This design was run with modified .lib files in place of the original ASAP7 PDK's. Gate delays, capacitances and power were changed (see the excerpt below), so these are not the results of the original ASAP7. The PDK's .lef, .gds and wire RC files are unchanged.

--- src/rtl/trivium_rnd_source_if.sv ---
// Seed and randomness handshake bundle for trivium_rnd_source.
// The producer (the Trivium block) takes the master view; the seed
// supplier / gadget consumer side takes the slave view.
interface trivium_rnd_source_if #(
   parameter int NRND = 64
);
   logic [159:0]    seed;
   logic            seed_valid;
   logic            seed_ready;
   logic [NRND-1:0] rnd;
   logic            rnd_valid;
   logic            rnd_ready;

   modport master (
      input  seed, seed_valid, rnd_ready,
      output seed_ready, rnd, rnd_valid
   );

   modport slave (
      output seed, seed_valid, rnd_ready,
      input  seed_ready, rnd, rnd_valid
   );
endinterface

--- src/rtl/trivium_rnd_source.sv ---
// Trivium keystream randomness source feeding the masked gadget array.
// Register bit k holds Trivium state bit s(k+1). One step of NRND unrolled
// rounds per cycle; words are presented only in RUN and consumed exactly once.

// One Trivium round: keystream bit z and the shifted state.
module trivium_round (
   input  logic [287:0] s_in,
   output logic [287:0] s_out,
   output logic         z
);
   logic t1, t2, t3;
   logic t1f, t2f, t3f;

   assign t1  = s_in[65]  ^ s_in[92];
   assign t2  = s_in[161] ^ s_in[176];
   assign t3  = s_in[242] ^ s_in[287];
   assign z   = t1 ^ t2 ^ t3;
   assign t1f = t1 ^ (s_in[90]  & s_in[91])  ^ s_in[170];
   assign t2f = t2 ^ (s_in[174] & s_in[175]) ^ s_in[263];
   assign t3f = t3 ^ (s_in[285] & s_in[286]) ^ s_in[68];
   // three shift registers, each fed by the feedback of another
   assign s_out = {s_in[286:177], t2f, s_in[175:93], t1f, s_in[91:0], t3f};
endmodule

module trivium_rnd_source #(
   parameter int NRND          = 64,
   parameter int WARMUP_ROUNDS = 1152
) (
   input logic                clk,
   input logic                rst_n,
   trivium_rnd_source_if.master bus
);
   // warm-up is done in whole steps, so it may overshoot to a multiple of NRND
   localparam int WARM_STEPS = (WARMUP_ROUNDS + NRND - 1) / NRND;
   localparam int CW         = $clog2(WARM_STEPS + 1);
   localparam logic [CW-1:0] CNT_INIT = CW'(WARM_STEPS);

   typedef enum logic [1:0] {IDLE, WARMUP, RUN} state_t;

   state_t              st_q, st_d;
   logic [287:0]        s_q, s_d;
   logic [CW-1:0]       cnt_q, cnt_d;
   logic [NRND:0][287:0] chain;
   logic [NRND-1:0]     z;
   logic                run;

   assign chain[0] = s_q;

   for (genvar i = 0; i < NRND; i++) begin : g_round
      trivium_round u_round (
         .s_in  (chain[i]),
         .s_out (chain[i+1]),
         .z     (z[i])
      );
   end

   // Outputs depend only on registers; warm-up bits never leave the block.
   assign run            = (st_q == RUN);
   assign bus.rnd_valid  = run;
   assign bus.rnd        = run ? z : '0;
   assign bus.seed_ready = 1'b1;

   // Next state: a seed load wins over any step, including a same-cycle transfer.
   always_comb begin
      st_d  = st_q;
      s_d   = s_q;
      cnt_d = cnt_q;
      if (bus.seed_valid) begin
         s_d   = {3'b111, 108'b0, 4'b0, bus.seed[159:80], 13'b0, bus.seed[79:0]};
         cnt_d = CNT_INIT;
         st_d  = WARMUP;
      end else begin
         case (st_q)
            WARMUP: begin
               s_d   = chain[NRND];
               cnt_d = cnt_q - 1'b1;
               if (cnt_q == 1) st_d = RUN;
            end
            RUN: begin
               // advance on every transfer so no word is presented twice
               if (bus.rnd_ready) s_d = chain[NRND];
            end
            default: ;
         endcase
      end
   end

   // State register with asynchronous clear.
   always_ff @(posedge clk or negedge rst_n) begin
      if (!rst_n) begin
         st_q  <= IDLE;
         s_q   <= '0;
         cnt_q <= '0;
      end else begin
         st_q  <= st_d;
         s_q   <= s_d;
         cnt_q <= cnt_d;
      end
   end
endmodule
--- src/flat_wrapper.sv ---
// flat-port wrapper written by rule: the top's interface ports become plain ports
module trivium_rnd_source_flat 
#(
   parameter int NRND          = 64,
   parameter int WARMUP_ROUNDS = 1152
)
  (clk, rst_n, bus_seed, bus_seed_valid, bus_rnd_ready, bus_seed_ready, bus_rnd, bus_rnd_valid);
  trivium_rnd_source_if #(.NRND(NRND)) bus_i ();
  input logic clk;
  input logic rst_n;
  input wire logic [$bits(bus_i.seed)-1:0] bus_seed;
  input wire logic [$bits(bus_i.seed_valid)-1:0] bus_seed_valid;
  input wire logic [$bits(bus_i.rnd_ready)-1:0] bus_rnd_ready;
  output wire logic [$bits(bus_i.seed_ready)-1:0] bus_seed_ready;
  output wire logic [$bits(bus_i.rnd)-1:0] bus_rnd;
  output wire logic [$bits(bus_i.rnd_valid)-1:0] bus_rnd_valid;
  assign bus_i.seed = bus_seed;
  assign bus_i.seed_valid = bus_seed_valid;
  assign bus_i.rnd_ready = bus_rnd_ready;
  assign bus_seed_ready = bus_i.seed_ready;
  assign bus_rnd = bus_i.rnd;
  assign bus_rnd_valid = bus_i.rnd_valid;
  trivium_rnd_source #(.NRND(NRND), .WARMUP_ROUNDS(WARMUP_ROUNDS)) u_core (.clk(clk), .rst_n(rst_n), .bus(bus_i));
endmodule
--- config.mk ---
export PLATFORM = asap7
export DESIGN_NAME = trivium_rnd_source_flat
export DESIGN_NICKNAME = d
export VERILOG_FILES = /design/src/rtl/trivium_rnd_source_if.sv /design/src/rtl/trivium_rnd_source.sv /design/src/flat_wrapper.sv
export SDC_FILE = /design/constraint.sdc
export NUM_CORES = 1
export LEC_CHECK = 0
export BC_NLDM_LIB_FILES = /design/modified/asap7sc7p5t_AO_RVT_FF_nldm_211120.lib /design/modified/asap7sc7p5t_INVBUF_RVT_FF_nldm_220122.lib /design/modified/asap7sc7p5t_OA_RVT_FF_nldm_211120.lib /design/modified/asap7sc7p5t_SIMPLE_RVT_FF_nldm_211120.lib /design/modified/asap7sc7p5t_SEQ_RVT_FF_nldm_220123.lib
export BUFFER_PORTS_ARGS = -buffer_cell BUFx2_ASAP7_75t_R
export CAP_MARGIN = 20
export CORE_MARGIN = 2.5
export CORE_UTILIZATION = 30
export CORNER = BC
export DETAILED_ROUTE_END_ITERATION = 10
export PLACE_DENSITY_LB_ADDON = 0.3
export SLEW_MARGIN = 15
export SYNTH_ARGS = -nofsm -noshare
export SYNTH_HDL_FRONTEND = slang
export SYNTH_SLANG_ARGS = --single-unit
export TNS_END_PERCENT = 50
--- constraint.sdc ---
# times in ps, capacitances in fF
create_clock -name clk -period 773 [get_ports clk]
set_input_delay 154.6 -clock clk [delete_from_list [all_inputs] [get_ports clk]]
set_output_delay 154.6 -clock clk [all_outputs]
set_load 1 [all_outputs]
--- asap7_excerpts/config.mk ---
# Some lines of asap7/config.mk
# A value set with ?= is a default, which the design's own settings replace.
export DONT_USE_CELLS          = *x1p*_ASAP7* *xp*_ASAP7*
export DONT_USE_CELLS          += SDF* ICG*
export MIN_ROUTING_LAYER       ?= M2
export MIN_CLK_ROUTING_LAYER   ?= M4
export MAX_ROUTING_LAYER       ?= M7
--- asap7_excerpts/tech.lef ---
# Some lines of asap7/lef/asap7_tech_1x_201209.lef
LAYER M1
  TYPE ROUTING ;
  DIRECTION VERTICAL ;
  PITCH 0.036 ;
  WIDTH 0.018 ;
END M1
LAYER M2
  TYPE ROUTING ;
  DIRECTION HORIZONTAL ;
  WIDTH 0.018 ;
  PITCH 0.045 0.036 ;
END M2
LAYER M3
  TYPE ROUTING ;
  DIRECTION VERTICAL ;
  PITCH 0.036 ;
  WIDTH 0.018 ;
END M3
LAYER M4
  TYPE ROUTING ;
  DIRECTION HORIZONTAL ;
  PITCH 0.048 ;
  WIDTH 0.024 ;
END M4
LAYER M5
  TYPE ROUTING ;
  DIRECTION VERTICAL ;
  PITCH 0.048 ;
  WIDTH 0.024 ;
END M5
LAYER M6
  TYPE ROUTING ;
  DIRECTION HORIZONTAL ;
  PITCH 0.064 ;
  WIDTH 0.032 ;
END M6
LAYER M7
  TYPE ROUTING ;
  DIRECTION VERTICAL ;
  PITCH 0.064 ;
  WIDTH 0.032 ;
  TYPE ROUTING ;
  DIRECTION VERTICAL ;
END M7
# Some lines of asap7/lef/asap7sc7p5t_28_R_1x_220121a.lef
SITE asap7sc7p5t
  CLASS CORE ;
  SIZE 0.054 BY 0.270 ;
END asap7sc7p5t
--- asap7_excerpts/setRC.tcl ---
# Some lines of asap7/setRC.tcl
# Resistance in kohm and capacitance in fF, per um of wire. Final timing uses extracted values instead.
set_layer_rc -layer M2 -resistance 4.62311E-02 -capacitance 1.84542E-01
set_layer_rc -layer M3 -resistance 3.63251E-02 -capacitance 1.53955E-01
set_layer_rc -layer M4 -resistance 2.03083E-02 -capacitance 1.89434E-01
set_layer_rc -layer M5 -resistance 1.93005E-02 -capacitance 1.71593E-01
set_layer_rc -layer M6 -resistance 1.18619E-02 -capacitance 1.76146E-01
set_layer_rc -layer M7 -resistance 1.25311E-02 -capacitance 1.47030E-01
set_wire_rc -signal -resistance 3.23151E-02 -capacitance 1.73323E-01
set_wire_rc -clock -resistance 5.13971E-02 -capacitance 1.44549E-01
--- asap7_excerpts/modified/cells.lib ---
/* Modified .lib (not the original ASAP7 values) */
/* An excerpt, not the whole library; the values are the modified ones that the flow read. Cells:
   for some kinds of gate, the type with the most total area after synthesis (run 1). It also covers
   part of the worst setup path after layout (run 1). Delay tables are given for some arcs of that
   path, cut to the rows and columns near its slews and loads. Of an arc's conditions, only those
   that set its delay on the path are kept. The other tables are samples, cut to their first index
   points. Units and nominal conditions, the same in each file, are given once. Other cells,
   attributes and tables are omitted. */
/* /design/modified/asap7sc7p5t_AO_RVT_FF_nldm_211120.lib (modified) */
library (asap7sc7p5t_AO_RVT_FF_nldm_211120) {
  delay_model : table_lookup;
  capacitive_load_unit (1,ff);
  leakage_power_unit : "1pW";
  time_unit : "1ps";
  voltage_unit : "1V";
  nom_voltage : 0.77;
  lu_table_template (delay_template_7x7_x1) {
    variable_1 : input_net_transition;
    variable_2 : total_output_net_capacitance;
  }
  cell (AO21x1_ASAP7_75t_R) {
    area : 0.08748;
    leakage_power () {
      value : 83.6554;
    }
    pin (Y) {
      direction : output;
      function : "(A1 * A2) + (B)";
      timing () {
        related_pin : "A1";
        timing_sense : positive_unate;
        timing_type : combinational;
        cell_rise (delay_template_7x7_x1) {
          index_1 ("5, 10, 20");
          index_2 ("0.72, 1.44");
          values ( \
            "21.0424, 24.9243", \
            "22.5407, 26.4289", \
            "25.0214, 28.9807" \
          );
        }
      }
    }
    pin (A1) {
      direction : input;
      capacitance : 0.644808;
      rise_capacitance : 0.644808;
      fall_capacitance : 0.636061;
    }
    pin (A2) {
      direction : input;
      capacitance : 0.65954;
      rise_capacitance : 0.65954;
      fall_capacitance : 0.659361;
    }
    pin (B) {
      direction : input;
      capacitance : 0.659842;
      rise_capacitance : 0.651891;
      fall_capacitance : 0.659842;
    }
  }
}
/* /design/modified/asap7sc7p5t_INVBUF_RVT_FF_nldm_220122.lib (modified) */
library (asap7sc7p5t_INVBUF_RVT_FF_nldm_211120) {
  lu_table_template (delay_template_7x7_x1) {
    variable_1 : input_net_transition;
    variable_2 : total_output_net_capacitance;
  }
  cell (BUFx2_ASAP7_75t_R) {
    area : 0.0729;
    leakage_power () {
      value : 88.7182;
    }
    pin (Y) {
      direction : output;
      function : "A";
      timing () {
        related_pin : "A";
        timing_sense : positive_unate;
        timing_type : combinational;
        cell_fall (delay_template_7x7_x1) {
          index_1 ("40, 80, 160");
          index_2 ("1.44, 2.88");
          values ( \
            "30.7036, 33.8528", \
            "39.5757, 42.971", \
            "51.8648, 55.6214" \
          );
        }
      }
    }
    pin (A) {
      direction : input;
      capacitance : 0.605894;
      rise_capacitance : 0.605894;
      fall_capacitance : 0.605541;
    }
  }
  cell (INVx1_ASAP7_75t_R) {
    area : 0.04374;
    leakage_power () {
      value : 27.0714;
    }
    pin (Y) {
      direction : output;
      function : "!A";
      timing () {
        related_pin : "A";
        timing_sense : negative_unate;
        timing_type : combinational;
        cell_rise (delay_template_7x7_x1) {
          index_1 ("5, 10, 20");
          index_2 ("0.72, 1.44, 2.88");
          values ( \
            "6.84692, 9.45037, 14.5483", \
            "8.79538, 11.6673, 16.7423", \
            "11.5528, 15.3676, 21.3788" \
          );
        }
      }
    }
    pin (A) {
      direction : input;
      capacitance : 0.676879;
      rise_capacitance : 0.676841;
      fall_capacitance : 0.676879;
    }
  }
}
/* /design/modified/asap7sc7p5t_OA_RVT_FF_nldm_211120.lib (modified) */
library (asap7sc7p5t_OA_RVT_FF_nldm_211120) {
  lu_table_template (delay_template_7x7_x1) {
    variable_1 : input_net_transition;
    variable_2 : total_output_net_capacitance;
  }
  cell (OA21x2_ASAP7_75t_R) {
    area : 0.10206;
    leakage_power () {
      value : 68.6679;
    }
    pin (Y) {
      direction : output;
      function : "(A1 * B) + (A2 * B)";
      timing () {
        related_pin : "A1";
        timing_sense : positive_unate;
        timing_type : combinational;
        cell_rise (delay_template_7x7_x1) {
          index_1 ("5, 10");
          index_2 ("1.44, 2.88");
          values ( \
            "19.0939, 22.1833", \
            "20.8781, 23.9682" \
          );
        }
      }
    }
    pin (A1) {
      direction : input;
      capacitance : 0.482318;
      rise_capacitance : 0.475894;
      fall_capacitance : 0.482318;
    }
    pin (A2) {
      direction : input;
      capacitance : 0.505822;
      rise_capacitance : 0.505822;
      fall_capacitance : 0.505768;
    }
    pin (B) {
      direction : input;
      capacitance : 0.49633;
      rise_capacitance : 0.49633;
      fall_capacitance : 0.490817;
    }
  }
}
/* /design/modified/asap7sc7p5t_SIMPLE_RVT_FF_nldm_211120.lib (modified) */
library (asap7sc7p5t_SIMPLE_RVT_FF_nldm_250407) {
  lu_table_template (delay_template_7x7) {
    variable_1 : input_net_transition;
    variable_2 : total_output_net_capacitance;
  }
  power_lut_template (power_template_7x7) {
    variable_1 : input_transition_time;
    variable_2 : total_output_net_capacitance;
  }
  cell (AND3x1_ASAP7_75t_R) {
    area : 0.08748;
    cell_leakage_power : 34.8204;
    leakage_power () {
      value : 34.8204;
    }
    pin (Y) {
      direction : output;
      function : "(A * B * C)";
      timing () {
        related_pin : "A";
        timing_sense : positive_unate;
        timing_type : combinational;
        cell_rise (delay_template_7x7) {
          index_1 ("5, 10");
          index_2 ("0.72, 1.44, 2.88");
          values ( \
            "18.9206, 21.9957, 27.2466", \
            "20.429, 23.487, 28.7297" \
          );
        }
      }
    }
    pin (A) {
      direction : input;
      capacitance : 0.731721;
      rise_capacitance : 0.730713;
      fall_capacitance : 0.731721;
    }
    pin (B) {
      direction : input;
      capacitance : 0.685941;
      rise_capacitance : 0.685941;
      fall_capacitance : 0.673429;
    }
    pin (C) {
      direction : input;
      capacitance : 0.722867;
      rise_capacitance : 0.722867;
      fall_capacitance : 0.709495;
    }
  }
  cell (NAND2x1_ASAP7_75t_R) {
    area : 0.08748;
    cell_leakage_power : 60.6089;
    leakage_power () {
      value : 60.6089;
    }
    pin (Y) {
      direction : output;
      function : "(!A) + (!B)";
      timing () {
        related_pin : "A";
        timing_sense : negative_unate;
        timing_type : combinational;
        cell_rise (delay_template_7x7) {
          index_1 ("5, 10, 20");
          index_2 ("0.72, 1.44");
          values ( \
            "8.29779, 10.4402", \
            "10.0516, 12.2068", \
            "13.1549, 15.7193" \
          );
        }
      }
    }
    pin (A) {
      direction : input;
      capacitance : 1.21925;
      rise_capacitance : 1.21925;
      fall_capacitance : 1.1812;
    }
    pin (B) {
      direction : input;
      capacitance : 1.22102;
      rise_capacitance : 1.2192;
      fall_capacitance : 1.22102;
    }
  }
  cell (NOR2x1_ASAP7_75t_R) {
    area : 0.08748;
    cell_leakage_power : 40.8269;
    leakage_power () {
      value : 40.8269;
    }
    pin (Y) {
      direction : output;
      function : "(!A * !B)";
      internal_power () {
        related_pin : "B";
        rise_power (power_template_7x7) {
          index_1 ("5, 10");
          index_2 ("0.72, 1.44");
          values ( \
            "0.431255, 0.441221", \
            "0.420174, 0.428439" \
          );
        }
      }
    }
    pin (A) {
      direction : input;
      capacitance : 1.22017;
      rise_capacitance : 1.17908;
      fall_capacitance : 1.22017;
    }
    pin (B) {
      direction : input;
      capacitance : 1.23669;
      rise_capacitance : 1.23669;
      fall_capacitance : 1.2345;
    }
  }
  cell (NOR3x1_ASAP7_75t_R) {
    area : 0.16038;
    pin (Y) {
      direction : output;
      function : "(!A * !B * !C)";
      timing () {
        related_pin : "C";
        timing_sense : negative_unate;
        timing_type : combinational;
        cell_fall (delay_template_7x7) {
          index_1 ("20, 40");
          index_2 ("0.72, 1.44, 2.88");
          values ( \
            "24.6285, 28.2087, 34.6555", \
            "32.2485, 36.7972, 44.7656" \
          );
        }
      }
    }
    pin (A) {
      direction : input;
      capacitance : 1.60746;
      rise_capacitance : 1.60746;
      fall_capacitance : 1.60218;
    }
    pin (B) {
      direction : input;
      capacitance : 1.56407;
      rise_capacitance : 1.50889;
      fall_capacitance : 1.56407;
    }
    pin (C) {
      direction : input;
      capacitance : 1.52006;
      rise_capacitance : 1.45888;
      fall_capacitance : 1.52006;
    }
  }
  cell (OR2x2_ASAP7_75t_R) {
    area : 0.08748;
    cell_leakage_power : 90.7792;
    leakage_power () {
      value : 90.7792;
    }
    pin (Y) {
      direction : output;
      function : "(A) + (B)";
      timing () {
        related_pin : "A";
        timing_sense : positive_unate;
        timing_type : combinational;
        cell_rise (delay_template_7x7) {
          index_1 ("5, 10");
          index_2 ("1.44, 2.88, 5.76");
          values ( \
            "15.8549, 18.4693, 23.0781", \
            "17.5873, 20.1949, 24.8123" \
          );
        }
      }
    }
    pin (A) {
      direction : input;
      capacitance : 0.631531;
      rise_capacitance : 0.617662;
      fall_capacitance : 0.631531;
    }
    pin (B) {
      direction : input;
      capacitance : 0.629246;
      rise_capacitance : 0.629246;
      fall_capacitance : 0.628618;
    }
  }
  cell (TIEHIx1_ASAP7_75t_R) {
    area : 0.04374;
    cell_leakage_power : 0.570798;
    leakage_power () {
      value : 0.570798;
    }
    pin (H) {
      direction : output;
      function : "1";
    }
  }
  cell (XNOR2x2_ASAP7_75t_R) {
    area : 0.16038;
    cell_leakage_power : 103.425;
    leakage_power () {
      value : 103.425;
    }
    pin (Y) {
      direction : output;
      function : "(A * B) + (!A * !B)";
      timing () {
        related_pin : "A";
        timing_sense : negative_unate;
        timing_type : combinational;
        when : "!B";
        cell_fall (delay_template_7x7) {
          index_1 ("20, 40, 80");
          index_2 ("1.44, 2.88");
          values ( \
            "46.0204, 50.202", \
            "51.3036, 55.4859", \
            "58.5582, 62.7317" \
          );
        }
      }
      timing () {
        related_pin : "B";
        timing_sense : non_unate;
        timing_type : combinational;
        cell_rise (delay_template_7x7) {
          index_1 ("10, 20, 40, 80, 160");
          index_2 ("1.44, 2.88, 5.76");
          values ( \
            "35.4492, 39.143, 45.772", \
            "39.7431, 43.4346, 50.0687", \
            "45.6139, 49.3091, 55.9467", \
            "54.0919, 57.8062, 64.4448", \
            "66.236, 69.9826, 76.6455" \
          );
        }
      }
      internal_power () {
        related_pin : "B";
        rise_power (power_template_7x7) {
          index_1 ("5, 10");
          index_2 ("1.44, 2.88, 5.76");
          values ( \
            "1.02501, 1.04118, 1.05491", \
            "1.01522, 1.03042, 1.04499" \
          );
        }
      }
    }
    pin (A) {
      direction : input;
      capacitance : 0.952371;
      rise_capacitance : 0.94673;
      fall_capacitance : 0.952371;
    }
    pin (B) {
      direction : input;
      capacitance : 0.892619;
      rise_capacitance : 0.892619;
      fall_capacitance : 0.808031;
    }
  }
}
/* /design/modified/asap7sc7p5t_SEQ_RVT_FF_nldm_220123.lib (modified) */
library (asap7sc7p5t_SEQ_RVT_FF_nldm_220123) {
  lu_table_template (delay_template_7x7) {
    variable_1 : input_net_transition;
    variable_2 : total_output_net_capacitance;
  }
  power_lut_template (passive_power_template_7x1) {
    variable_1 : input_transition_time;
  }
  cell (DFFASRHQNx1_ASAP7_75t_R) {
    area : 0.37908;
    leakage_power () {
      value : 165.884;
    }
    pin (QN) {
      direction : output;
      function : "IQN";
      timing () {
        related_pin : "CLK";
        timing_sense : non_unate;
        timing_type : rising_edge;
        cell_rise (delay_template_7x7) {
          index_1 ("10, 20");
          index_2 ("11.52, 23.04");
          values ( \
            "128.036, 181.178", \
            "132.715, 185.857" \
          );
        }
      }
    }
    pin (CLK) {
      direction : input;
      capacitance : 0.442774;
      rise_capacitance : 0.442774;
      fall_capacitance : 0.442603;
      internal_power () {
        when : "(!D * !RESETN * !SETN * !QN)";
        rise_power (passive_power_template_7x1) {
          index_1 ("5, 10");
          values ( \
            "0.250875, 0.247245" \
          );
        }
      }
    }
    pin (D) {
      direction : input;
      capacitance : 0.548618;
      rise_capacitance : 0.548618;
      fall_capacitance : 0.54605;
    }
    pin (RESETN) {
      direction : input;
      capacitance : 0.70656;
      rise_capacitance : 0.70656;
      fall_capacitance : 0.704267;
    }
    pin (SETN) {
      direction : input;
      capacitance : 1.02472;
      rise_capacitance : 1.02266;
      fall_capacitance : 1.02472;
    }
    ff (IQN,IQNN) {
      clear : "!SETN";
      clocked_on : "CLK";
      next_state : "!D";
      preset : "!RESETN";
    }
  }
}
(results with the modified .lib)
; Use of the excerpt's cells after synthesis (run 1)
[synth_cell_usage]
columns = cell_type, n, area_um2
row1 = DFFASRHQNx1, 295, 111.829
row2 = XNOR2x2, 651, 104.407
row3 = NOR2x1, 224, 19.596
row4 = AO21x1, 173, 15.134
row5 = BUFx2, 193, 14.070
row6 = INVx1, 271, 11.854
row7 = AND3x1, 84, 7.348
row8 = OA21x2, 37, 3.776
row9 = NOR3x1, 10, 1.604
row10 = OR2x2, 17, 1.487
row11 = NAND2x1, 4, 0.350
row12 = TIEHIx1, 1, 0.044
row13 = types not in the excerpt (14), 447, 63.540
row14 = all cells, 2407, 355.038

; Slew, load and delay along the final worst setup path (run 1)
; Extracted parasitics: loads include the wires, and delays are computed at the effective capacitance, not at the whole load.
[layout_launch]
path_kind = reg-to-output
launch_clk_at_ps = 97.6
[layout_arcs]
columns = cell_type, arc, edge_in_out, input_wire_delay_ps, in_slew_ps, output_load_fF, cell_delay_ps, t_out_ps
row1 = DFFASRHQNx1, CLK to QN, rise to rise, 0.0, 18.2, 12.60, 132.7, 230.3
row2 = XNOR2x2, B to Y, rise to rise, 9.8, 154.0, 2.10, 67.0, 307.1
row3 = XNOR2x2, A to Y, rise to fall, 0.1, 22.7, 1.41, 46.6, 353.8
row4 = XNOR2x2, B to Y, fall to rise, 0.2, 13.9, 2.71, 40.0, 394.0
row5 = NOR3x1, C to Y, rise to fall, 1.0, 21.4, 0.68, 25.0, 419.9
row6 = BUFx2, A to Y, fall to fall, 0.1, 41.7, 1.32, 30.8, 450.8
[layout_path_end]
arrival_time_ps = 451.0
required_time_ps = 618.4
slack_ps = 167.4

(results with the modified .lib)
==> impl_results.md, run 1 <==
- Sw frac: 42.3%
- Max Slew Vio Count: 0
- Die ar.: 1550 µm²
- Vias in the first global route: 20300
- Antenna Violating Nets Remaining: 0
- Max VDD drop: ~3.0 mV
- Number of clock sinks: 295
- Fin crit period: 606 ps
- Fmax: 1650 MHz
- YS warnings: 1
- NetSw: about 2.2 mW
- Global placer's final weighted congestion: approximately 0.63
- Clock slew at reported path FFs: 18 ps
- DRT iter0 DRCs: 594
- Internal power: around 3 mW
- Overall Global Routing Usage: under 10%
- Critical path startpoint: u_core.s_q[39]
- RR Endpoint: u_core.s_q[140]
- Max-slew headroom: between 15 and 20%
- Total congestion overflow: 0
- Status: finished, final reports clean
- Fraction of layout cells with a size suffix above 1: 42.4%
- WHS: 49.0 ps
- Final Net Count: 2909
- Setup_tns: 0 ps
- Reg2reg start: u_core.st_q[0]
- Post-Syn Area per Cell: 0.148 µm²
- Clock buffer depth: 3
- Post_cts resized: 0
- CP required: 618 ps
- First-pass DRT Iterations: 4
- Ports: between 200 and 250
- Root Buffer: BUFx8
- CTS Buf Count: 18
- Crit end category: output port
- Mapped Area: 355 µm²
- Tcrit/Tclk final: about four fifths
- Flop-to-flop setup slack: 261 ps
- Seq pwr share: 24.1%
- Htree depth: 1
- Postcts setup bufs: 0
- Die X: slightly below 40 µm
- Min-Delay Path Class: input port to async pin
- Max Cap Viol: 0
- Clock skew: between 10 and 15 ps
- Crit Path Max Fanout: 6
- Clk Latency, worst-skew pair: 101 ps
- FFs w/ async S/R, synth: 100%
- Fraction of post-synthesis cell area in the top cell type by area: 31.5%
- Largest net degree at the start of global routing: 136
- Startpoint class of the critical path: flop
- Pwr/cell area: 13500 nW/µm²
- Biggest area consumer among synthesized cells: DFFASRHQNx1
- Clock network power share: 6.7%
- Hold_buf cts: 0
- Core area: approximately 1200 µm²
- Synth Instances: between 2000 and 2500
- Die height: 39.4 µm
- Initial Util: 30.4%
- Top FF cell, synth: DFFASRHQNx1
- Post-Route WL: 12800 µm
- Vias per inst: 8.13
- RSZ-0062 raised after global routing: no
- Hpwl dp: 9920 µm
- Antenna cells: 0
- Sequential-to-total area share from yosys stat: 31.5%
- Row count: approximately 130
- Worst Tran Pin Value: 266 ps
- Largest cells by area after synthesis: DFFASRHQNx1, XNOR2x2, NOR2x1
- Via Count: ~25000
- R2R cell count: 5
- First-pass GRT wire length: roughly 17000 µm
- PortBufs: 228
- #FFs+latches synth: 295
- Critical path arrival: between 400 and 500 ps
- CTS tree: done
- Setup violators final: 0
- Hold Vio Cnt, Final: 0
- Fillers: 5514
- Final core occ: around 33%
- Setup Crit Path Kind: flop to output port
- Drc violations: 0
- Area growth syn-to-layout: 8.89%
- Drt wl/cell: ~4.2 µm
- Comb pwr share: 69.1%
- Netlist cell types: 26
- Lkg Pwr: 172 nW
- Final Total Pwr: 5.22 mW
[area by class of cell]
cell class | instances | area [µm²] | share of cell area [%]
tap | 316 | 9.21 | 2.38
tie | 296 | 12.9 | 3.35
sequential | 295 | 112 | 28.9
timing repair buffer | 251 | 20.4 | 5.29
clock buffer | 22 | 6.08 | 1.57
multi-input combinational | 1610 | 213 | 55.2
clock inverter | 9 | 0.642 | 0.166
inverter | 273 | 12.0 | 3.10
[cells by family (layout without fill, tap and decap cells)]
| group | Yosys count | count (layout) | synth area share [%] |
|---|---|---|---|
| other cells | 1 | 296 | 0.0123 |
| buf+inv | 501 | 555 | 8.39 |
| flops | 295 | 295 | 31.5 |
| xor+xnor | 707 | 707 | 31.9 |
| compound gates | 503 | 503 | 18.1 |
| simple gates | 400 | 400 | 10.1 |
[through the flow]
stage | instance area (µm²) | cells | worst slack (ps)
after global routing | 387 | 3072 | 158
after CTS | 386 | 3069 | 162
final | 387 | 3072 | 167
after detailed placement | 379 | 3038 | 193
after global placement | 379 | 3038 | 193
after floorplan | 368 | 2702 | 375
[critical path: stages (launching register included)]
cell and delay, ps:
DFFASRHQNx1 133, XNOR2x2 67, XNOR2x2 47, XNOR2x2 40
NOR3x1 25, BUFx2 31
[per-layer routing]
metal	GRT usage, %	vias to the layer above	wire length (µm)
M5	1.76	0	396
M7	0	-	0
M2	22.3	14700	5000
M3	18.2	1916	5910
M1	-	8141	-
M6	0	0	0
M4	3.68	202	1510
[how the worst max path moves through the flow]
stage / end / slack [ps] / depth (start not counted)
6_report: bus_rnd[53] / 167 / 5
5_1_grt: bus_rnd[53] / 158 / 5
4_1_cts: bus_rnd[53] / 162 / 5
3_5_place_dp: u_core.s_q[242] / 193 / 5
3_3_place_gp: u_core.s_q[140] / 193 / 6
2_1_floorplan: bus_rnd[53] / 375 / 4
[state kept, by name, summed over array words and instances (netlist names)]
signal	cells
u_core.cnt_q	5
u_core.s_q	288
u_core.st_q	2
[layout by cell type (no fill, tap or decap)]
cell	n
AOI211x1	47
INVx3	2
DFFASRHQNx1	295
OA21x2	37
INVx4	1
BUFx3	9
AO21x1	173
OR2x2	17
NAND2x2	1
AND3x1	84
XNOR2x2	651
AO32x1	128
BUFx24	1
INVx5	2
AOI21x1	22
BUFx6f	11
INVx2	6
BUFx16f	19
AO31x2	64
AO221x1	32
NOR3x1	10
INVx1	271
AND2x2	58
NAND2x1	3
NOR2x1	224
AND4x1	2
BUFx8	6
XOR2x2	56
TIEHIx1	296
OR3x4	1
BUFx2	227
[cell usage after synthesis (all sizes together) (2+ instances only)]
library cell	count
AND4	2
NOR2	224
AO221	32
BUF	228
AND2	58
AO32	128
NOR3	10
INV	273
AND3	84
XOR2	56
XNOR2	651
AO21	173
AOI21	22
OA21	37
NAND2	4
DFFASRHQN	295
OR2	17
AO31	64
AOI211	47
[power by group through the flow]
stage	registers (mW)	clock network [mW]	logic, mW
final	1.26	0.352	3.61
after global routing	1.26	0.369	3.71
after CTS	1.24	0.352	3.60
after detailed placement	1.25	0	3.59
after global placement	1.25	0	3.58
after floorplan	0.857	0	3.26
(Power assumes the default switching activity.)
==> run 2: changes to the inputs <==
- clock period: 773 -> 620 ps (I/O delays scaled with it)
(results with the modified .lib)
==> run 2 against run 1 <==
Effect of this change:
- die area stayed put
- critical endpoint is now bus_rnd[54]
- final cell count is 0.81% higher
- routed wire length is 3.0% higher
- via count is 2.7% higher
==> impl_results.md, run 2 (synthesis results as in run 1) <==
- Setup_tns: 0 ps (unchanged)
- Vias in the first global route: 20600 (was 20300)
- Max VDD drop: 4.18 mV (was 3.04 mV)
- Flip-flop count of the largest register after layout: 288 (unchanged)
- Crit path largest cell delay: 128 ps (was 133 ps)
- NetSw: 2.81 mW (was 2.21 mW)
- Total congestion overflow: 0 (unchanged)
- Fraction of layout cells with a size suffix above 1: 42.9% (was 42.4%)
- Hold Vio Cnt, Final: 0 (unchanged)
- Largest net degree at the start of global routing: 95 (was 136)
- Detail Route M3 WL: 6040 µm (was 5910 µm)
- CP delay by family, top: XOR/XNOR gates (unchanged)
- Number of clock sinks: 295 (unchanged)
- Status: finished, final reports clean (unchanged)
- Postcts setup bufs: 0 (unchanged)
- Clock network power share: 7.1% (was 6.7%)
- Max-slew headroom: 7.62% (was 16.9%)
- Crit end category: output port (unchanged)
- Multi-input logic area: 213 µm² (unchanged)
- Worst Tran Pin Value: 296 ps (was 266 ps)
- Initial Util: 30.4% (unchanged)
- CTS tree: done (unchanged)
- Clk Latency, worst-skew pair: 101 ps (about the same)
- Startpoint class of the critical path: flop (unchanged)
- Lkg Pwr: 174 nW (was 172 nW)
- Post_cts resized: 0 (unchanged)
- Drc violations: 0 (unchanged)
- Tcrit/Tclk final: just over 90%
- CP dominant cell by count: XNOR2x2 (unchanged)
- Max Slew Vio Count: 0 (unchanged)
- Final Net Count: 2934 (was 2909)
- WHS: 15.3 ps (was 49.0 ps)
- PortBufs: 228 (unchanged)
- Root Buffer: BUFx8 (unchanged)
- Post-Route WL: 13200 µm (was 12800 µm)
- First-pass DRT Iterations: 4 (unchanged)
- Crit-path cells: XNOR2x2 > XNOR2x2 > XNOR2x2 > NOR3x1 > BUFx2 (unchanged)
- Fillers: 5566 (was 5514)
- Largest reg by FF count: u_core.s_q (unchanged)
- Setup violators final: 0 (unchanged)
- Setup Crit Path Kind: flop to output port (unchanged)
- Critical path arrival: 441 ps (was 451 ps)
- DRT iter0 DRCs: 688 (was 594)
- Seq pwr share: 22.7% (was 24.1%)
- Overall Global Routing Usage: 9.68% (was 9.43%)
- Die ar.: 1550 µm² (unchanged)
- Pwr/cell area: 17000 nW/µm² (was 13500 nW/µm²)
- Die X: 39.4 µm (unchanged)
- Ports: 230 (unchanged)
- Crit Path Max Fanout: 6 (unchanged)
- Drt wl/cell: 4.26 µm (was 4.18 µm)
- Global placer's final weighted congestion: 0.616 (was 0.629)
- Clock slew at reported path FFs: 22 ps (was 18 ps)
- Hpwl dp: 10300 µm (was 9920 µm)
- Min-Delay Path Class: input port to async pin (unchanged)
- Max Cap Viol: 0 (unchanged)
- Fmax: 1770 MHz
- Clock buffer depth: 3 (unchanged)
- Vias per inst: 8.29 (was 8.13)
- M4 wire len: 1600 µm (was 1510 µm)
- Core area: 1170 µm² (unchanged)
- Htree depth: 1 (unchanged)
- Leading cell type in the layout, fill and taps excluded: XNOR2x2 (unchanged)
- CP max-delay cell: DFFASRHQNx1 (unchanged)
- Die height: 39.4 µm (unchanged)
- Row count: 126 (unchanged)
- Internal power: 3.79 mW (was 3.01 mW)
- Antenna cells: 0 (unchanged)
- RSZ-0062 raised after global routing: no (unchanged)
- Fin crit period: 565 ps
- WP buf/inv: 1 (unchanged)
- Clock skew: 11.2 ps (was 12.3 ps)
- Hold_buf cts: 0 (unchanged)
- Final Total Pwr: 6.60 mW (was 5.22 mW)
- Sw frac: 42.6% (was 42.3%)
- Leading registers by flop count: u_core.s_q (288), u_core.cnt_q (5), u_core.st_q (2) (unchanged)
- Antenna Violating Nets Remaining: 0 (unchanged)
- CP required: 496 ps (was 618 ps)
- Comb pwr share: 70.1% (was 69.1%)
- M2 WL: 5150 µm (was 5000 µm)
- Reg area: 112 µm² (unchanged)
- Via Count: 25700 (was 25000)
- CTS Buf Count: 18 (unchanged)
- Top routing layer in use: M5 (unchanged)
- Area growth syn-to-layout: 9.51% (was 8.89%)
- Commonest non-fill, non-tap cells in the layout: XNOR2x2, TIEHIx1, DFFASRHQNx1, INVx1, BUFx2 (unchanged)
- First-pass GRT wire length: 17200 µm (was 16700 µm)
==> run 2: changes by cell type in the layout (fill, tap and decap cells not counted), sizes merged <==
cell,previous run,this run
BUF,273,302
INV,282,278
==> run 2: metrics by stage <==
stage / std cells / utilization [%] / area [µm²] / setup WS (ps)
2_1_floorplan: 2702 / - / 368 / 252
3_3_place_gp: 3066 / 32.6 / 381 / 167
3_5_place_dp: 3066 / 32.6 / 381 / 168
4_1_cts: 3097 / 33.3 / 389 / 54.7
5_1_grt: 3097 / 33.3 / 389 / 41.9
6_report: 3097 / 33.3 / 389 / 54.8
==> run 2: final cells by class <==
type | count | share of cell area, %
multi-input combinational | 1610 | 54.9
sequential | 295 | 28.8
timing repair buffer | 276 | 5.60
tie | 296 | 3.33
inverter | 273 | 3.09
tap | 316 | 2.37
clock buffer | 26 | 1.85
clock inverter | 5 | 0.105
==> run 2: final timing paths <==
check / from / end / slack, ps / cells past startpoint
max in group asynchronous: rst_n / u_core.s_q[39] / 404 / 2
setup / recovery: u_core.s_q[38] / bus_rnd[54] / 55 / 5
setup reg to reg: u_core.st_q[0] / u_core.s_q[183] / 148 / 5
hold / removal: rst_n / u_core.s_q[179] / 15 / 1
min in group clk: bus_seed[154] / u_core.s_q[167] / 58 / 3
hold reg to reg: u_core.s_q[287] / u_core.s_q[287] / 81 / 1
==> run 2: power by group through the flow <==
stage | Sequential [mW] | Combinational [mW] | Clock (mW)
6_report | 1.50 | 4.63 | 0.471
5_1_grt | 1.51 | 4.74 | 0.488
4_1_cts | 1.48 | 4.60 | 0.467
3_5_place_dp | 1.49 | 4.58 | 0
3_3_place_gp | 1.49 | 4.59 | 0
2_1_floorplan | 1.07 | 4.07 | 0
==> run 2: metal layers <==
layer / track usage, % / vias up
M1: - / 8191
M2: 23.0 / 15200
M3: 18.6 / 2090
M4: 3.68 / 215
M5: 1.96 / 0
M6: 0 / 0
M7: 0 / -
==> run 3: changes to the inputs <==
- CORE_UTILIZATION: 30 -> 61
- SLEW_MARGIN: 15 -> 40
- clock period: 620 -> 579 ps (I/O delays scaled with it)
(results with the modified .lib)
==> run 3 against run 2 <==
Effect of this change:
- global-route usage up 5.0 points
- largest power group unchanged
- routed wire length fell by 17%
- clock-buffer cell count shrank 6
- power increased by 3.0%
- die area fell by 45%
- worst setup slack lost 27 ps
- via count shrank 1.7%
- critical endpoint is now bus_rnd[55]
==> impl_results.md, run 3 (synthesis results as in run 1) <==
- Max VDD drop: 5.47 mV (was 4.18 mV)
- WP buf/inv: 1 (unchanged)
- WHS: 27.8 ps (was 15.3 ps)
- Startpoint class of the critical path: flop (unchanged)
- Final core occ: 67.6% (was 33.3%)
- Crit path largest cell delay: 128 ps (about the same)
- Leading registers by flop count: u_core.s_q (288), u_core.cnt_q (5), u_core.st_q (2) (unchanged)
- Max Cap Viol: 0 (unchanged)
- Finished Layout Cells: 2958 (was 3097)
- Fin crit period: about 550 ps
- Pwr/cell area: 17600 nW/µm² (was 17000 nW/µm²)
- Core area: 572 µm² (was 1170 µm²)
- Crit-path cells: XNOR2x2 > XNOR2x2 > XNOR2x2 > NOR3x1 > BUFx2 (unchanged)
- Crit end category: output port (unchanged)
- Flip-flop count of the largest register after layout: 288 (unchanged)
- Die height: 29.1 µm (was 39.4 µm)
- Htree depth: 1 (unchanged)
- Min-Delay Path Class: input port to async pin (unchanged)
- Crit Path Max Fanout: 6 (unchanged)
- PortBufs: 228 (unchanged)
- Overall Global Routing Usage: 14.7% (was 9.68%)
- Clock skew: 10.9 ps (was 11.2 ps)
- Worst Tran Pin Value: 191 ps (was 296 ps)
- Final Net Count: 2936 (was 2934)
- Drc violations: 0 (unchanged)
- Hold_buf cts: 0 (unchanged)
- Via Count: 25200 (was 25700)
- Row count: 88 (was 126)
- Ports: 230 (unchanged)
- Total congestion overflow: 0 (unchanged)
- CP dominant cell by count: XNOR2x2 (unchanged)
- Commonest non-fill, non-tap cells in the layout: XNOR2x2, TIEHIx1, DFFASRHQNx1, INVx1, BUFx2 (unchanged)
- CP required: 463 ps (was 496 ps)
- First-pass DRT Iterations: 4 (unchanged)
- Root Buffer: BUFx8 (unchanged)
- Number of clock sinks: 295 (unchanged)
- First-pass GRT wire length: 15000 µm (was 17200 µm)
- Hold Vio Cnt, Final: 0 (unchanged)
- DRT iter0 DRCs: 923 (was 688)
- Vias per inst: 8.53 (was 8.29)
- DP Cell Count: 2920 (was 3066)
- Tcrit/Tclk final: 95.1%
- Post-Route WL: 10900 µm (was 13200 µm)
- Setup Crit Path Kind: flop to output port (unchanged)
- Clk Latency, worst-skew pair: 98 ps (was 101 ps)
- Antenna Violating Nets Remaining: 0 (unchanged)
- Hpwl dp: 8500 µm (was 10300 µm)
- Post-route cell area: 387 µm² (was 389 µm²)
- Final worst slack: 28.3 ps (was 54.8 ps)
- Final Total Pwr: 6.80 mW (was 6.60 mW)
- Leading cell type in the layout, fill and taps excluded: XNOR2x2 (unchanged)
- Vias in the first global route: 21700 (was 20600)
- Clock buffer depth: 3 (unchanged)
- Initial Util: 62.0% (was 30.4%)
- CTS tree: done (unchanged)
- Dpl cell area: 378 µm² (was 381 µm²)
- Setup_tns: 0 ps (unchanged)
- Largest net degree at the start of global routing: 84 (was 95)
- CTS Buf Count: 17 (was 18)
- Global placer's final weighted congestion: 0.657 (was 0.616)
- Area growth syn-to-layout: 8.91% (was 9.51%)
- Clock slew at reported path FFs: 22 ps (about the same)
- Largest reg by FF count: u_core.s_q (unchanged)
- Die X: 29.1 µm (was 39.4 µm)
- RSZ-0062 raised after global routing: no (unchanged)
- Max Slew Vio Count: 0 (unchanged)
- Dpl ws: 121 ps (was 168 ps)
- Fraction of layout cells with a size suffix above 1: 43.0% (was 42.9%)
- CP max-delay cell: DFFASRHQNx1 (unchanged)
- CP delay by family, top: XOR/XNOR gates (unchanged)
- Setup violators final: 0 (unchanged)
- Max-slew headroom: 40.5% (was 7.62%)
- Antenna cells: 0 (unchanged)
- Postcts setup bufs: 0 (unchanged)
- Post_cts resized: 0 (unchanged)
- Critical path arrival: 435 ps (was 441 ps)
- Drt wl/cell: 3.70 µm (was 4.26 µm)
- Lkg Pwr: 178 nW (was 174 nW)
- Status: finished, final reports clean (unchanged)
- Fmax: 1820 MHz
- Die ar.: 848 µm² (was 1550 µm²)
-- run 3: changes by cell type in the layout (fill, tap and decap cells not counted) --
cell | previous run | this run
BUFx2 | 226 | 228
BUFx8 | 9 | 5
BUFx16f | 18 | 25
INVx3 | 1 | 4
BUFx12f | 0 | 2
BUFx3 | 35 | 22
BUFx6f | 14 | 15
INVx5 | 1 | 2
BUFx10 | 0 | 2
-- run 3: path summary, 6_finish.rpt --
| check | from | end | slack, ps | depth (start not counted) |
|---|---|---|---|---|
| hold reg to reg | u_core.s_q[287] | u_core.s_q[287] | 78 | 1 |
| setup reg to reg | u_core.st_q[0] | u_core.s_q[219] | 88 | 7 |
| min in group clk | bus_seed[116] | u_core.s_q[129] | 56 | 3 |
| setup / recovery | u_core.s_q[37] | bus_rnd[55] | 28 | 5 |
| hold / removal | rst_n | u_core.s_q[247] | 28 | 2 |
| max in group asynchronous | rst_n | u_core.s_q[216] | 408 | 3 |
-- run 3: routing by layer --
layer | share of wire [%] | vias up | global-route usage (%) | wire length, µm
M4 | 19 | 312 | 7.87 | 2090
M7 | 0 | - | 0 | 0
M2 | 29 | 13900 | 30.8 | 3180
M5 | 4.6 | 4 | 4.09 | 498
M1 | - | 8194 | - | -
M6 | 0.037 | 0 | 0 | 4
M3 | 47 | 2784 | 29.3 | 5170
-- run 3: layout make-up --
cell class / count / area (µm²)
repair buffers: 279 / 25.2
clock inverters: 9 / 0.729
well taps: 176 / 5.13
tie cells: 296 / 12.9
inverters: 273 / 12.0
multi-input cells: 1610 / 213
clock buffers: 20 / 5.34
fillers: 2723 / 186
flip-flops and latches: 295 / 112
-- run 3: power by group --
part	leakage [nW]	total, mW	internal, mW	switching, mW
sequential	29.1	1.61	0.858	0.749
clock	5.80	0.436	0.159	0.277
combinational	143	4.75	2.98	1.78
